==> src/rtl/snake_pkg.sv <==
// Shared types and constants for the SPI frame committer and its cell buffer.
package snake_pkg;

  typedef enum logic [3:0] {
    S_IDLE,
    S_CMD,
    S_COUNT,
    S_X,
    S_Y,
    S_TILE,
    S_WAIT_END,
    S_DROP,
    S_PENDING,
    S_COMMIT,
    S_CLEAR
  } state_e;

  localparam logic [7:0] CMD_WRITE = 8'h01;
  localparam logic [7:0] CMD_CLEAR = 8'h02;

  localparam int unsigned DEF_GRID_W = 32;
  localparam int unsigned DEF_GRID_H = 24;

  // Raw bytes as received; tile is narrowed to TILE_W only when written to RAM.
  typedef struct packed {
    logic [7:0] x;
    logic [7:0] y;
    logic [7:0] tile;
  } cell_t;

  function automatic logic in_grid(input logic [7:0] x, input logic [7:0] y,
                                   input int unsigned gw, input int unsigned gh);
    return ({24'd0, x} < gw) && ({24'd0, y} < gh);
  endfunction

endpackage

==> src/rtl/spi_frame_committer_fifo.sv <==
// Synchronous first-word-fall-through FIFO holding the cell updates of one frame.
module cell_fifo
  import snake_pkg::*;
#(
  parameter int unsigned DEPTH = 8
) (
  input  logic  clk,
  input  logic  rst_n,
  input  logic  push,
  input  cell_t din,
  input  logic  pop,
  input  logic  flush,
  output cell_t dout,
  output logic  full,
  output logic  empty
);

  localparam int unsigned PW = (DEPTH > 1) ? $clog2(DEPTH) : 1;
  localparam int unsigned CW = $clog2(DEPTH + 1);

  cell_t          mem_q [DEPTH];
  logic [PW-1:0]  wr_q, rd_q;
  logic [CW-1:0]  cnt_q;
  logic           do_push, do_pop;

  assign do_push = push && !full;
  assign do_pop  = pop && !empty;
  assign full    = (cnt_q == CW'(DEPTH));
  assign empty   = (cnt_q == '0);
  assign dout    = mem_q[rd_q];

  // Storage array; no reset needed since occupancy is tracked by cnt_q.
  always_ff @(posedge clk) begin
    if (do_push) mem_q[wr_q] <= din;
  end

  // Pointers and occupancy; flush empties the buffer in one cycle.
  always_ff @(posedge clk or negedge rst_n) begin
    if (!rst_n) begin
      wr_q  <= '0;
      rd_q  <= '0;
      cnt_q <= '0;
    end else if (flush) begin
      wr_q  <= '0;
      rd_q  <= '0;
      cnt_q <= '0;
    end else begin
      if (do_push) wr_q <= (wr_q == PW'(DEPTH - 1)) ? '0 : wr_q + 1'b1;
      if (do_pop)  rd_q <= (rd_q == PW'(DEPTH - 1)) ? '0 : rd_q + 1'b1;
      cnt_q <= cnt_q + CW'(do_push) - CW'(do_pop);
    end
  end

endmodule

==> src/rtl/spi_frame_committer.sv <==
// Parses CS-framed SPI commands, buffers cell updates and commits them to the
// tile RAM only during vertical blanking.
module spi_frame_committer
  import snake_pkg::*;
#(
  parameter int unsigned GRID_W    = DEF_GRID_W,
  parameter int unsigned GRID_H    = DEF_GRID_H,
  parameter int unsigned MAX_CELLS = 8,
  parameter int unsigned TILE_W    = 4,
  parameter int unsigned ADDR_W    = 10
) (
  input  logic              clk,
  input  logic              reset,
  input  logic              cs,
  input  logic [7:0]        rx_byte,
  input  logic              rx_valid,
  input  logic              vblank,
  output logic              mem_we,
  output logic [ADDR_W-1:0] mem_addr,
  output logic [TILE_W-1:0] mem_wdata,
  output logic              busy,
  output logic              frame_done,
  output logic              frame_err,
  output logic [7:0]        frame_count
);

  localparam logic [ADDR_W:0] N_CELLS = (ADDR_W + 1)'(GRID_W * GRID_H);

  state_e            state_q, state_d, rx_st;
  logic [7:0]        cnt_q, cnt_d;
  logic [7:0]        x_q, x_d, y_q, y_d;
  logic              bad_q, bad_d;
  logic              clear_q, clear_d;
  logic              rej_q, rej_d;
  logic [ADDR_W:0]   clr_q, clr_d;

  logic              we_q, we_d;
  logic [ADDR_W-1:0] addr_q, addr_d;
  logic [TILE_W-1:0] wdata_q, wdata_d;
  logic              busy_q, busy_d;
  logic              done_q, done_d;
  logic              err_q, err_d;
  logic [7:0]        count_q, count_d;

  logic              push, pop, flush, fifo_full, fifo_empty;
  cell_t             push_cell, head;
  logic [ADDR_W-1:0] head_addr;

  assign push_cell = '{x: x_q, y: y_q, tile: rx_byte};
  assign head_addr = ADDR_W'(head.y) * ADDR_W'(GRID_W) + ADDR_W'(head.x);

  cell_fifo #(.DEPTH(MAX_CELLS)) u_fifo (
    .clk   (clk),
    .rst_n (reset),
    .push  (push),
    .din   (push_cell),
    .pop   (pop),
    .flush (flush),
    .dout  (head),
    .full  (fifo_full),
    .empty (fifo_empty)
  );

  // Frame parser, commit/clear sequencer and output next-state logic.
  always_comb begin
    state_d = state_q;
    rx_st   = state_q;
    cnt_d   = cnt_q;
    x_d     = x_q;
    y_d     = y_q;
    bad_d   = bad_q;
    clear_d = clear_q;
    rej_d   = rej_q;
    clr_d   = clr_q;
    push    = 1'b0;
    pop     = 1'b0;
    flush   = 1'b0;
    we_d    = 1'b0;
    addr_d  = addr_q;
    wdata_d = wdata_q;
    done_d  = 1'b0;
    err_d   = 1'b0;

    case (state_q)
      S_IDLE: begin
        if (cs && !rej_q) begin
          state_d = S_CMD;
          bad_d   = 1'b0;
          clear_d = 1'b0;
        end
      end
      S_CMD, S_COUNT, S_X, S_Y, S_TILE, S_WAIT_END: begin
        // The byte is consumed first so a cs fall in the same cycle sees the
        // post-byte state when deciding between pending and drop.
        if (rx_valid) begin
          case (state_q)
            S_CMD: begin
              if (rx_byte == CMD_WRITE) rx_st = S_COUNT;
              else if (rx_byte == CMD_CLEAR) begin
                rx_st   = S_WAIT_END;
                clear_d = 1'b1;
              end else rx_st = S_DROP;
            end
            S_COUNT: begin
              if (rx_byte != 8'd0 && {24'd0, rx_byte} <= MAX_CELLS) begin
                cnt_d = rx_byte;
                rx_st = S_X;
              end else rx_st = S_DROP;
            end
            S_X: begin
              x_d   = rx_byte;
              rx_st = S_Y;
            end
            S_Y: begin
              y_d   = rx_byte;
              rx_st = S_TILE;
            end
            S_TILE: begin
              if (in_grid(x_q, y_q, GRID_W, GRID_H)) push = 1'b1;
              else bad_d = 1'b1;
              cnt_d = cnt_q - 8'd1;
              rx_st = (cnt_q == 8'd1) ? S_WAIT_END : S_X;
            end
            default: bad_d = 1'b1;
          endcase
        end
        if (!cs) rx_st = (rx_st == S_WAIT_END && !bad_d) ? S_PENDING : S_DROP;
        state_d = rx_st;
      end
      S_DROP: begin
        flush = 1'b1;
        if (!cs) state_d = S_IDLE;
      end
      S_PENDING: begin
        if (vblank) begin
          state_d = clear_q ? S_CLEAR : S_COMMIT;
          clr_d   = '0;
        end
      end
      S_COMMIT: begin
        if (fifo_empty) begin
          state_d = S_IDLE;
          done_d  = 1'b1;
        end else if (vblank) begin
          pop     = 1'b1;
          we_d    = 1'b1;
          addr_d  = head_addr;
          wdata_d = TILE_W'(head.tile);
        end
      end
      S_CLEAR: begin
        if (clr_q == N_CELLS) begin
          state_d = S_IDLE;
          done_d  = 1'b1;
        end else if (vblank) begin
          we_d    = 1'b1;
          addr_d  = clr_q[ADDR_W-1:0];
          wdata_d = '0;
          clr_d   = clr_q + 1'b1;
        end
      end
      default: state_d = S_IDLE;
    endcase

    if (state_d == S_DROP && state_q != S_DROP) err_d = 1'b1;

    // A transaction seen while busy is remembered until its cs fall, which
    // also keeps it from reaching the parser once the commit finishes.
    if (cs && (state_q inside {S_PENDING, S_COMMIT, S_CLEAR})) rej_d = 1'b1;
    if (rej_q && !cs) begin
      rej_d = 1'b0;
      err_d = 1'b1;
    end

    busy_d  = state_d inside {S_PENDING, S_COMMIT, S_CLEAR};
    count_d = count_q + {7'd0, done_d};
  end

  // All state and registered outputs.
  always_ff @(posedge clk or negedge reset) begin
    if (!reset) begin
      state_q <= S_IDLE;
      cnt_q   <= '0;
      x_q     <= '0;
      y_q     <= '0;
      bad_q   <= 1'b0;
      clear_q <= 1'b0;
      rej_q   <= 1'b0;
      clr_q   <= '0;
      we_q    <= 1'b0;
      addr_q  <= '0;
      wdata_q <= '0;
      busy_q  <= 1'b0;
      done_q  <= 1'b0;
      err_q   <= 1'b0;
      count_q <= '0;
    end else begin
      state_q <= state_d;
      cnt_q   <= cnt_d;
      x_q     <= x_d;
      y_q     <= y_d;
      bad_q   <= bad_d;
      clear_q <= clear_d;
      rej_q   <= rej_d;
      clr_q   <= clr_d;
      we_q    <= we_d;
      addr_q  <= addr_d;
      wdata_q <= wdata_d;
      busy_q  <= busy_d;
      done_q  <= done_d;
      err_q   <= err_d;
      count_q <= count_d;
    end
  end

  assign mem_we      = we_q;
  assign mem_addr    = addr_q;
  assign mem_wdata   = wdata_q;
  assign busy        = busy_q;
  assign frame_done  = done_q;
  assign frame_err   = err_q;
  assign frame_count = count_q;

endmodule

==> config.mk <==
export PLATFORM = ihp-sg13g2
export DESIGN_NAME = spi_frame_committer
export DESIGN_NICKNAME = d
export VERILOG_FILES = /design/src/rtl/snake_pkg.sv /design/src/rtl/spi_frame_committer_fifo.sv /design/src/rtl/spi_frame_committer.sv
export SDC_FILE = /design/constraint.sdc
export NUM_CORES = 1
export LEC_CHECK = 0
export BUFFER_PORTS_ARGS = -buffer_cell sg13g2_buf_2
export CORE_ASPECT_RATIO = 0.8
export CORE_MARGIN = 20
export CORE_UTILIZATION = 56
export CTS_CLUSTER_DIAMETER = 150
export DETAILED_ROUTE_END_ITERATION = 7
export PLACE_DENSITY = 0.74
export SLEW_MARGIN = 20
export SYNTH_ARGS = -nofsm -noshare
export SYNTH_HDL_FRONTEND = slang
export SYNTH_SLANG_ARGS = --single-unit
==> constraint.sdc <==
create_clock -name clk -period 1.92 [get_ports clk]
set_clock_uncertainty 0.2 [all_clocks]
set_input_delay 0.096 -clock clk [delete_from_list [all_inputs] [get_ports clk]]
set_output_delay 0.096 -clock clk [all_outputs]
set_load 0.1 [all_outputs]
Word-level counts from Yosys, hierarchy flattened
Memory sizes are Yosys's and may differ from the RTL's. Cells that the tools add are included.

Output and inout bits: 26. Register bits after elaboration: 78. Input port bits: 13. Memories: 1. Memory bits (writable): 192.

Memory list: u_fifo.mem_q (words 8, width 24, rd ports 1, clocked after Yosys merged registers in 0, wr ports 1, RTL line spi_frame_committer_fifo.sv:21) `cell_t mem_q [DEPTH];`.

$add $sub $neg: 8. Order comparisons: 3. Eq/ne operators: 34. Multiplexer cells: 69. Reduce and logical (&&, ||, !) cells: 35.

Operators by type and width (number): 2-to-1 mux 4 bit (14); 2-to-1 mux 10 bit (4); 2-to-1 mux 11 bit (3); equality test 4 bit, second input constant (7); 2-to-1 mux 3 bit (9); 2-to-1 mux 1 bit (26); equality test 4 x 3 -> 1 bit, second input constant (6); one-hot mux 4 bit (6 select lines) (1); != test 2 bit, second input constant (11); one-hot mux 11 bit (2 select lines) (1); one-hot mux 10 bit (2 select lines) (1); one-hot mux 4 bit (5 select lines) (1); equality test 8 x 1 -> 1 bit, second input constant (2); one-hot mux 8 bit (2 select lines) (1); nonzero test 2 bit (7); adder 11 x 1 -> 11 bit, second input constant (1); equality test 11 x 10 -> 1 bit, second input constant (1); adder 10 x 8 -> 10 bit (1); one-hot mux 1 bit (2 select lines) (5); logical AND 1 bit (9); adder 8 x 1 -> 8 bit (1); equality test 4 x 2 -> 1 bit, second input constant (2); equality test 8 x 2 -> 1 bit, second input constant (1); <= comparator 8 x 4 -> 1 bit, second input constant (1); other kinds (23) (33).

Depth between registers and ports, before layout
Gate-level depths: netlist of run 1.

Word-level depth: 15. Depth in mapped cells: 12. Gate-level depth less buffers: 8.

By module
Synthesis of run 1 repeated with hierarchy kept, for this count alone.

Cell total of the unflattened synthesis: 999. Area total of the unflattened synthesis: 24231.0 µm².

Modules (own cells, without submodules): cell_fifo (cells an instance 609, area each 17655.9 µm², sequential area each 9895.7 µm², instances 1); spi_frame_committer (cells an instance 390, area each 6575.1 µm², sequential area each 3282.2 µm², instances 1).

Worst setup path before layout of run 1
OpenSTA, ideal clock, no wires.

Path type: register to register. Start: reg, netlist name busy. End: mem u_fifo.mem_q[1][16] in the netlist's numbering. Stages on the path, launching flop included: 10. Arrival time: 1.628 ns. Required time: 1.598 ns. Path slack: -0.030 ns. Cells stage by stage: dfrbpq_1 > buf_2 > nor2b_2 > nand2_2 > nor4_2 > nand2_1 > nor3_1 > buf_4 > buf_8 > mux2_1.

RTL lines (RTL line): end, declared (spi_frame_committer_fifo.sv:21).

Final worst setup path of run 1
Start: reg u_fifo.rd_q[2]. End: reg addr_q[9], in the netlist mem_addr[9].

Longest elaborated chain between the ends: 5.

RTL lines: start, declared (RTL line spi_frame_committer_fifo.sv:22) `logic [PW-1:0] wr_q, rd_q;`; start signal, assigned (RTL line spi_frame_committer_fifo.sv:49) `if (do_pop) rd_q <= (rd_q == PW'(DEPTH - 1)) ? '0 : rd_q + 1'b1;`; memory (8 x 24 bit); adder 10 x 8 -> 10 bit (RTL line spi_frame_committer.sv:50) `assign head_addr = ADDR_W'(head.y) * ADDR_W'(GRID_W) + ADDR_W'(head.x);`; 2-to-1 mux 10 bit (RTL line spi_frame_committer.sv:144) `end else if (vblank) begin`; 2-to-1 mux 10 bit (RTL line spi_frame_committer.sv:141) `if (fifo_empty) begin`; one-hot mux 10 bit (2 select lines) (RTL line spi_frame_committer.sv:84) `case (state_q)`; end signal, assigned (RTL line spi_frame_committer.sv:207) `addr_q <= addr_d;`; end, declared (RTL line spi_frame_committer.sv:38) `logic [ADDR_W-1:0] addr_q, addr_d;`.

No other way between the ends. The select of a mux whose other input is x is not followed. A chain may end at the register's enable or synchronous reset.

==> flow_summary_export.csv, run 1 <==
group,metric,value,unit
setup_path,cp_cell_sequence,"buf_16, buf_1, mux4_1, mux2_1, and2_1, o21ai_1, nand4_1, nand4_1",
pwr,p_seq_frac,0.562,
yosys,syn_area_per_cell,21.6,µm²
placed_design,dp_hpwl,23700,µm
setup_path,arrival,1.78,ns
yosys,ys_dominant_reg_cell,"dfrbpq_1",
global_routing,grt_pass1_vias,7355,
setup_path,cpMostUsedCell,"nand4_1",
cts,ctsHtreeMaxLevel,2,
cts,cts_buffers,32,
global_routing,gr-max-usage-layer,"Metal2",
floorplanning,die_h,203,µm
pwr,p_comb_frac,0.153,
placed_design,io_buffers,38,
placed_design,gp_congestion,0.464,
setup_path,startpoint_type,"flip-flop",
setup_path,cp.depth,8,
sta,finalSetupTns,0,ns
routing,first_pass_iters,4,
yosys,yosysWarnings,1,
yosys,synth_top_area_frac,0.559,
yosys,netlist_instances,865,
setup_path,crit_path_end_kind,"flip-flop",
pwr,peakVddDrop,7.04,mV
routing,vias,6808,
global_routing,grtUsagemetal4,0.000261,
floorplanning,die_area,49600,µm²
floorplanning,row_count,42,
pwr,sw_frac_of_total,0.209,
routing,drt_iter0_markers,255,
yosys,synth_comb_area_leader,"multiplexers",
cts,insertion_delay,0.30,ns
setup_path,r2r_end,"mem_addr[9]",
cells_and_area,fin_util,0.679,
cells_and_area,areaGrowthSynthToFinish,17.4,%
cells_and_area,antenna_cells,0,
sta,fin_crit_sh,0.939,
setup_path,crit_slowest_cell,"dfrbpq_1",
global_routing,grt_start_max_net_pins,9,
global_routing,use_metal3,0.150,
floorplanning,io_pins,39,
setup_path,critical_path.endpoint,"mem_addr[9]",
routing,wire_per_inst,28.0,µm
sta,period_minus_slack,1.80,ns
routing,routed_via_density,6.05,
sta,hold_violations,0,
setup_path,startpoint,"u_fifo.rd_q[2]",
cts,clock_sinks,213,
floorplanning,core_area,32300,µm²
run_status,status,"finished clean",
yosys,synth_common_cells,"dfrbpq_1, mux2_1, nand2_1",
cells_and_area,nets,1139,
sta,setup_viol,0,
setup_path,slowest_delay,0.26,ns
setup_path,reg2reg_depth,8,
global_routing,grt_first_pass_wirelength,49500,µm
cells_and_area,nFillCells,1397,
sta,max_slew.worst_pin.slew,0.369,ns
pwr,p_clk_frac,0.285,
floorplanning,die_x,244,µm
yosys,synth_top_area_cell,"dfrbpq_1",
routing,route.antenna.remaining_nets,0,
routing,drc,0,
pwr,p_int,9.95,mW
floorplanning,taps,0,
sta,max_freq,555,MHz
run,maxCapViolations,0,
setup_path,rr_startpoint,"u_fifo.rd_q[2]",
cts,cts_tree,"done",
cells_and_area,drive_gt1_frac,0.107,
worst_hold_path,min_from,"rx_byte[0]",
cts,root_buffer,"buf_8",
yosys,ys_ff_latch,213,
setup_path,crit_fanout,8,
yosys,synth.most_common_cell,"dfrbpq_1",
yosys,synth_xor_area_frac,0.0264,
global_routing,grt.overflow.total,0,
global_routing,antenna_found_initial,0,
routing,wl,31500,µm
yosys,ys_types,34,
pwr,p_total,12.6,mW
setup_path,crit_required,1.90,ns
floorplanning,start_util,0.578,
yosys,synthMuxAreaShare,0.188,
yosys,synth_area_leaders,"dfrbpq_1, mux2_1, mux4_1",
yosys,syn_area,18700,µm²
sta,slew_violations,0,
pwr,power_switching,2.63,mW
sta,slew_headroom,0.853,
global_routing,grtUsageTotal,0.0842,
pwr,power.leakage,806,nW
yosys,synth_simple_gate_area_frac,0.125,
global_routing,grt_use_metal2,0.190,
setup_path,r2r_slack,0.12,ns
pwr,powerDensity,574,nW/µm²
sta,drv_fanout,0,
cts,clock_path_buffers,3,
setup_path,path_buf_inv,2,
setup_path,worstSetupPathType,"reg2reg",
cts,clk_pin_slew,0.03,ns
cells_and_area,stdcell_count,1126,
setup_path,crit_family,"multiplexers",
yosys,yosysSeqAreaShare,0.559,
yosys,synth_compound_area_frac,0.0525,
worst_hold_path,min_path_type,"in2reg",
placed_design,dp.cells,1079,
sequential cells by signal, indices dropped and copies added, names as in the netlist, 8 cells and up:
name / cells
u_fifo.mem_q: 136
clr_q: 11
mem_addr: 10
cnt_q: 8
frame_count: 8
x_q: 8
y_q: 8
cells by family after synthesis:
group,count (synthesis)
flip-flops,213
AND/OR/NAND/NOR,263
XOR/XNOR,34
other,1
AO/OA/AOI/OAI,100
buffers and inverters,96
multiplexers,158
power by group through the flow:
stage / Clock (mW) / Combinational [mW] / Sequential [mW]
4_1_cts: 3.61 / 1.91 / 7.07
3_5_place_dp: 0 / 1.89 / 7.12
5_1_grt: 3.76 / 2.11 / 7.11
3_3_place_gp: 0 / 1.87 / 7.11
6_report: 3.59 / 1.93 / 7.07
2_1_floorplan: 0 / 1.30 / 7.18
final cells by class:
cell class / count / area, µm² / area share
inverter: 23 / 125 / 0.00571
sequential: 213 / 10400 / 0.476
timing repair buffer: 165 / 1620 / 0.0739
clock buffer: 34 / 1410 / 0.0644
multi-input combinational: 555 / 7340 / 0.335
tie: 136 / 987 / 0.0450
layout by cell type (no fill, tap or decap), types with 4 or more instances in the layout:
master         instances
nor2b_1               31
dlygate4sd3_1         11
and2_1                31
nor3_1                18
xor2_1                15
buf_4                 12
a21o_1                 7
nand3b_1               9
nand3_1               24
xnor2_1               19
nand2_1               56
a221oi_1               4
a22oi_1               14
nand4_1               11
dfrbpq_1             212
tiehi                136
buf_1                 80
nor2_1                47
o21ai_1               39
buf_16                29
nand2b_1               9
buf_2                 55
mux2_1               126
buf_8                 12
mux4_1                32
inv_1                 23
a21oi_1               35
nor4_1                 7
through the flow:
stage / setup slack, ns / area (µm²) / hold WS [ns]
after CTS: 0.0370 / 21900 / 0.0216
after global placement: 0.0198 / 20300 / 0.0633
after global routing: -0.0329 / 21900 / 0.0405
final: 0.117 / 21900 / 0.0364
after detailed placement: 0.0446 / 20300 / 0.0665
after floorplan: 0.100 / 19600 / -0.00699
repair_timing:
| action | in CTS | in global routing |
|---|---|---|
| gates resized for setup | 0 | 7 |
| hold buffers | 11 | 0 |
| setup buffers | 0 | 2 |
| endpoints found under the hold margin | 38 | 0 |
| endpoints found under the setup margin | 0 | 78 |
worst min-delay path, delay by kind of cell:
kind,cells,cell delay [ns]
buffers and inverters,2,0.25
muxes,1,0.15
worst min path at each step:
stage          slack, ns  cells past startpoint             endpoint
2_1_floorplan     -0.007                      0                bad_q
3_3_place_gp        0.06                      1  u_fifo.mem_q[2][22]
3_5_place_dp        0.07                      1  u_fifo.mem_q[1][23]
4_1_cts             0.02                      3               x_q[0]
5_1_grt             0.04                      3               y_q[0]
6_report            0.04                      3               y_q[0]
per-layer routing:
layer	share of wire	up-vias	wire length, µm
Metal1	-	3611	-
Metal2	0.51	3119	16100
Metal3	0.48	78	15000
Metal4	0.013	0	399
Metal5	0	-	0
(Power assumes the default switching activity.)
==> inputs of run 2 (changes only) <==
--- a/config.mk
+++ b/config.mk
@@ -11,6 +11,7 @@
 export CORE_UTILIZATION = 56
 export CTS_CLUSTER_DIAMETER = 150
 export DETAILED_ROUTE_END_ITERATION = 7
+export GPL_TIMING_DRIVEN = 0
 export PLACE_DENSITY = 0.74
 export SLEW_MARGIN = 20
 export SYNTH_ARGS = -nofsm -noshare
==> run 2 against run 1 <==
Against the previous run:
- the flow now finishes with violations (negative setup slack)
- register-to-register slack worse by 0.19 ns
- routed wire length up 21%
- clock-buffer cell count unchanged
- global-route usage grew 1.2 points
- critical path type unchanged
==> flow_summary_export.csv, run 2 (synthesized netlist as in run 1, its figures left out) <==
group,metric,value,unit
routing,vias,7529,
setup_path,crit_required,1.90,ns
cells_and_area,multiInputGateArea,7450,µm²
sta,slew_violations,0,
routing,wl,38200,µm
floorplanning,die_x,244,µm
global_routing,grtUsageTotal,0.0957,
cts,cts_tree,"done",
global_routing,grt.overflow.total,0,
placed_design,place_area,20500,µm²
sta,rsz0062_at_grt,"true",
sta,max_freq,503,MHz
pwr,power.leakage,711,nW
pwr,powerDensity,533,nW/µm²
floorplanning,io_pins,39,
sta,period_minus_slack,1.99,ns
worst_hold_path,min_path_type,"in2reg",
placed_design,io_buffers,34,
run,maxCapViolations,0,
global_routing,grt_pass1_vias,7754,
placed_design,gp_congestion,0.456,
setup_path,crit_fanout,8,
cells_and_area,design_area,24300,µm²
cells_and_area,fin_util,0.753,
cells_and_area,regArea,10400,µm²
cts,clk_pin_slew,0.03,ns
floorplanning,start_util,0.578,
cts,clock_sinks,213,
pwr,p_total,13.0,mW
sta,setup_slack,-0.0680,ns
cells_and_area,drive_gt1_frac,0.161,
routing,drt_iter0_markers,412,
cells_and_area,max_flop_register,"u_fifo.mem_q",
cts,root_buffer,"buf_8",
routing,first_pass_iters,4,
cells_and_area,largest_reg_flops,136,
sta,slew_headroom,0.857,
pwr,peakVddDrop,10.4,mV
floorplanning,row_count,42,
sta,setup_viol,40,
cells_and_area,areaGrowthSynthToFinish,30.3,%
setup_path,worstSetupPathType,"reg2reg",
placed_design,dp_hpwl,26600,µm
setup_path,arrival,1.97,ns
sta,fin_crit_sh,1.04,
cells_and_area,nets,1271,
cells_and_area,nFillCells,1237,
setup_path,startpoint_type,"flip-flop",
floorplanning,core_area,32300,µm²
cts,ctsHtreeMaxLevel,2,
setup_path,crit_path_end_kind,"flip-flop",
sta,drv_fanout,0,
cells_and_area,final_cell_mix,"dfrbpq_1, buf_1, tiehi",
global_routing,grt_first_pass_wirelength,55200,µm
floorplanning,taps,0,
sta,hold_violations,0,
global_routing,antenna_found_initial,0,
run_status,violations,"negative setup slack",
sta,fin_hold_ws,0.0255,ns
floorplanning,die_h,203,µm
cts,insertion_delay,0.30,ns
routing,drc,0,
routing,routed_via_density,5.98,
sta,max_slew.worst_pin.slew,0.358,ns
run_status,status,"finished, violations left",
cells_and_area,antenna_cells,0,
global_routing,grt_start_max_net_pins,9,
cts,clock_path_buffers,3,
cts,cts_buffers,32,
routing,wire_per_inst,30.3,µm
routing,route.antenna.remaining_nets,0,
cells_and_area,mostFrequentLayoutCell,"dfrbpq_1",
floorplanning,die_area,49600,µm²
==> run 2: changes by cell type in the layout (fill, tap and decap cells not counted), moves of 10 or more <==
| cell | change |
|---|---|
| buf_1 | +72 |
| buf_16 | +26 |
| nand2_2 | +10 |
| buf_2 | +12 |
| buf_8 | +18 |
| nand2_1 | -10 |
==> run 2: layout make-up <==
cell class,count,area share
buffer,69,0.0413
clock buffer,34,0.0580
inverter,23,0.00515
multi-input combinational,555,0.306
sequential,213,0.429
tie,136,0.0406
timing repair buffer,228,0.120
==> run 2: path summary, 6_finish.rpt <==
path | from | endpoint | slack, ns | cells after the start
hold / removal | rx_byte[0] | u_fifo.mem_q[1][0] | 0.03 | 3
setup reg to reg | x_q[5] | u_fifo.mem_q[6][3] | -0.07 | 13
min in group asynchronous | reset | state_q[0] | 0.05 | 3
max in group asynchronous | reset | cnt_q[3] | 0.55 | 6
hold reg to reg | u_fifo.mem_q[6][22] | u_fifo.mem_q[6][22] | 0.07 | 1
setup / recovery | x_q[5] | u_fifo.mem_q[6][3] | -0.07 | 13
==> run 2: worst max-delay path, cell delays in order, from the launching register on <==
cell and delay (ns):
dfrbpq_2 0.19, nor4_2 0.17, nand3_1 0.16, buf_1 0.11, nor4_2 0.08, buf_2 0.13
buf_2 0.09, nor2b_2 0.15, nand3_1 0.13, buf_4 0.12, buf_16 0.08, buf_16 0.07
buf_16 0.08, mux2_1 0.13
==> run 2: timing repair <==
item | 4_1_cts | 5_1_grt
pin swaps | 14 | 20
hold buffers | 12 | 0
resized for setup | 95 | 86
setup buffers | 50 | 72
setup endpoints to repair | 161 | 99
hold endpoints to repair | 32 | 0
==> run 2: where the power goes <==
group          total, mW  switching (mW)  internal [mW]
Combinational       2.32            1.31           1.01
Sequential          7.03           0.210           6.82
Clock               3.61            1.27           2.33
Total               13.0            2.79           10.2
==> run 2: per-layer routing <==
layer / wire length [µm] / up-vias / global-route usage
Metal5: 0 / - / 0
Metal4: 797 / 0 / 0
Metal3: 18300 / 150 / 0.175
Metal2: 19000 / 3495 / 0.210
Metal1: - / 3884 / -
==> run 2: through the flow <==
stage | setup TNS, ns | cells | worst slack (ns)
after floorplan | 0 | 1000 | 0.100
after global placement | -6.15 | 1034 | -0.282
after detailed placement | -76.47 | 1104 | -1.04
after CTS | -0.0198 | 1194 | -0.0183
after global routing | -9.87 | 1258 | -0.178
final | -1.28 | 1258 | -0.0680
==> inputs of run 3 (changes only) <==
--- a/config.mk
+++ b/config.mk
@@ -7,7 +7,6 @@
 export LEC_CHECK = 0
 export BUFFER_PORTS_ARGS = -buffer_cell sg13g2_buf_2
 export CORE_ASPECT_RATIO = 0.8
-export CORE_MARGIN = 20
 export CORE_UTILIZATION = 56
 export CTS_CLUSTER_DIAMETER = 150
 export DETAILED_ROUTE_END_ITERATION = 7
==> constraint.sdc (replaced) <==
create_clock -name clk -period 1.92 [get_ports clk]
set_clock_uncertainty 0.2 [all_clocks]
set_input_delay 0.192 -clock clk [delete_from_list [all_inputs] [get_ports clk]]
set_output_delay 0.192 -clock clk [all_outputs]
set_load 0.1 [all_outputs]
==> run 3 against run 2 <==
Against the previous run:
- the flow still finishes with violations (negative setup slack)
- critical path type unchanged
- combinational power down 8.6%
- largest power group unchanged
- first-iteration DRC count shrank 19%
- worst hold slack improved by 0.0064 ns
- sequential power barely moved
- core utilization decreased by 2.0 points
- critical endpoint is now u_fifo.mem_q[0][20]
- clock power barely moved
- cell count fell by 3.8%
- non-clock buffer count is 48 lower
- flip-flop and latch count stayed put
- largest cell class unchanged
- clock-buffer cell count unchanged
- die area shrank 4.5%
- global-route usage grew 0.70 points
==> flow_summary_export.csv, run 3 (synthesized netlist as in run 1, its figures left out) <==
group,metric,value,unit
run_status,status,"finished, violations left",
run_status,violations,"negative setup slack",
floorplanning,start_util,0.578,
global_routing,grt.overflow.total,0,
cts,root_buffer,"buf_8",
setup_path,cpMostUsedCell,"buf_16",
setup_path,crit_path_end_kind,"flip-flop",
cells_and_area,nFillCells,1264,
sta,fin_hold_ws,0.0318,ns
global_routing,use_metal3,0.181,
sta,slew_violations,0,
sta,max_freq,519,MHz
cts,insertion_delay,0.31,ns
global_routing,grt_start_max_net_pins,9,
sta,hold_violations,0,
routing,vias,7261,
sta,period_minus_slack,1.93,ns
placed_design,place_area,20500,µm²
sta,fin_crit_sh,1.00,
floorplanning,taps,0,
pwr,peakVddDrop,8.03,mV
sta,drv_fanout,0,
cells_and_area,max_flop_register,"u_fifo.mem_q",
sta,slew_headroom,0.869,
floorplanning,row_count,42,
cells_and_area,fin_util,0.733,
cells_and_area,largest_reg_flops,136,
cts,cts_buffers,32,
sta,setup_slack,-0.00846,ns
setup_path,startpoint_type,"flip-flop",
floorplanning,die_h,198,µm
run,maxCapViolations,0,
cts,clk_pin_slew,0.03,ns
routing,first_pass_iters,4,
global_routing,grt_use_metal2,0.235,
floorplanning,die_area,47400,µm²
placed_design,io_buffers,34,
cells_and_area,antenna_cells,0,
placed_design,dp_hpwl,27000,µm
cells_and_area,design_area,23700,µm²
cells_and_area,mostFrequentLayoutCell,"dfrbpq_1",
routing,drt_iter0_markers,334,
cts,ctsHtreeMaxLevel,2,
global_routing,antenna_found_initial,0,
routing,drc,0,
worst_hold_path,min_path_type,"in2async",
setup_path,crit_required,1.91,ns
cells_and_area,areaGrowthSynthToFinish,26.8,%
routing,wire_per_inst,30.9,µm
pwr,powerDensity,540,nW/µm²
global_routing,grt_pass1_vias,7663,
cells_and_area,final_cell_mix,"dfrbpq_1, tiehi, mux2_1",
setup_path,crit_family,"simple AND/OR/NAND/NOR gates",
sta,max_slew.worst_pin.slew,0.328,ns
global_routing,grtUsageTotal,0.103,
floorplanning,core_area,32300,µm²
placed_design,gp_congestion,0.469,
setup_path,slowest_delay,0.19,ns
sta,setup_viol,2,
setup_path,worstSetupPathType,"reg2reg",
setup_path,path_buf_inv,6,
pwr,power.leakage,740,nW
cells_and_area,nets,1223,
sta,rsz0062_at_grt,"true",
setup_path,crit_slowest_cell,"dfrbpq_2",
setup_path,cp_cell_sequence,"nor4_2, nand3_1, nor4_2, buf_2, nor2b_2, buf_2, nand3b_1, buf_4, buf_16, buf_16, buf_16, mux2_1",
global_routing,grtUsagemetal4,0,
floorplanning,die_x,239,µm
routing,route.antenna.remaining_nets,0,
setup_path,crit_fanout,8,
cts,cts_tree,"done",
cells_and_area,drive_gt1_frac,0.154,
global_routing,gr-max-usage-layer,"Metal2",
setup_path,arrival,1.91,ns
cts,clock_path_buffers,3,
global_routing,grt_first_pass_wirelength,55600,µm
cts,clock_sinks,213,
floorplanning,io_pins,39,
routing,routed_via_density,6.00,
routing,wl,37400,µm
-- run 3: through the flow --
step / setup WS, ns / cells / TNS [ns] / power, mW
floorplan: 0.100 / 1000 / 0 / 8.49
global placement: -0.285 / 1034 / -6.49 / 8.94
detailed placement: -1.09 / 1104 / -77.40 / 9.08
CTS: -0.0176 / 1174 / -0.0177 / 12.7
global route: -0.107 / 1210 / -2.46 / 13.2
finish: -0.00846 / 1210 / -0.00952 / 12.8
-- run 3: repair_timing --
| item | 4_1_cts | 5_1_grt |
|---|---|---|
| hold buffers | 11 | 0 |
| setup buffers | 30 | 40 |
| pin swaps | 11 | 17 |
| cloned | 0 | 0 |
| endpoints found under the hold margin | 23 | 0 |
| setup endpoints to repair | 161 | 86 |
| resized for setup | 99 | 58 |
-- run 3: final cells by class --
type,instances,area (µm²),share of cell area
multi-input cells,555,7430,0.314
clock buffers,34,1410,0.0596
flip-flops and latches,213,10400,0.441
plain buffers,70,956,0.0404
inverters,23,125,0.00529
repair buffers,179,2320,0.0978
tie cells,136,987,0.0417
-- run 3: report_power, final --
part	internal, mW	switching [mW]
sequential	6.83	0.212
clock	2.33	1.28
combinational	0.891	1.23
total	10.1	2.72
-- run 3: worst reg2reg max path, delay by kind of cell, from the launching register on --
family | cells | stage delay [ns]
buffers and inverters | 6 | 0.60
multiplexers | 1 | 0.12
AND/OR/NAND/NOR | 5 | 0.70
flip-flops | 1 | 0.19
-- run 3: path summary, 6_finish.rpt --
path	from	to	slack [ns]	depth (start not counted)
max	y_q[6]	u_fifo.mem_q[0][20]	-0.008	12
min	reset	mem_addr[7]	0.03	2
max reg2reg	y_q[6]	u_fifo.mem_q[0][20]	-0.008	12
min reg2reg	u_fifo.mem_q[2][22]	u_fifo.mem_q[2][22]	0.07	1
max in group asynchronous	reset	cnt_q[1]	0.40	6
min in group clk	u_fifo.mem_q[2][22]	u_fifo.mem_q[2][22]	0.07	1
-- run 3: per-layer routing --
layer / vias to the layer above / wire length [µm]
Metal1: 3774 / -
Metal2: 3411 / 19100
Metal5: - / 0
Metal4: 0 / 283
Metal3: 76 / 18100
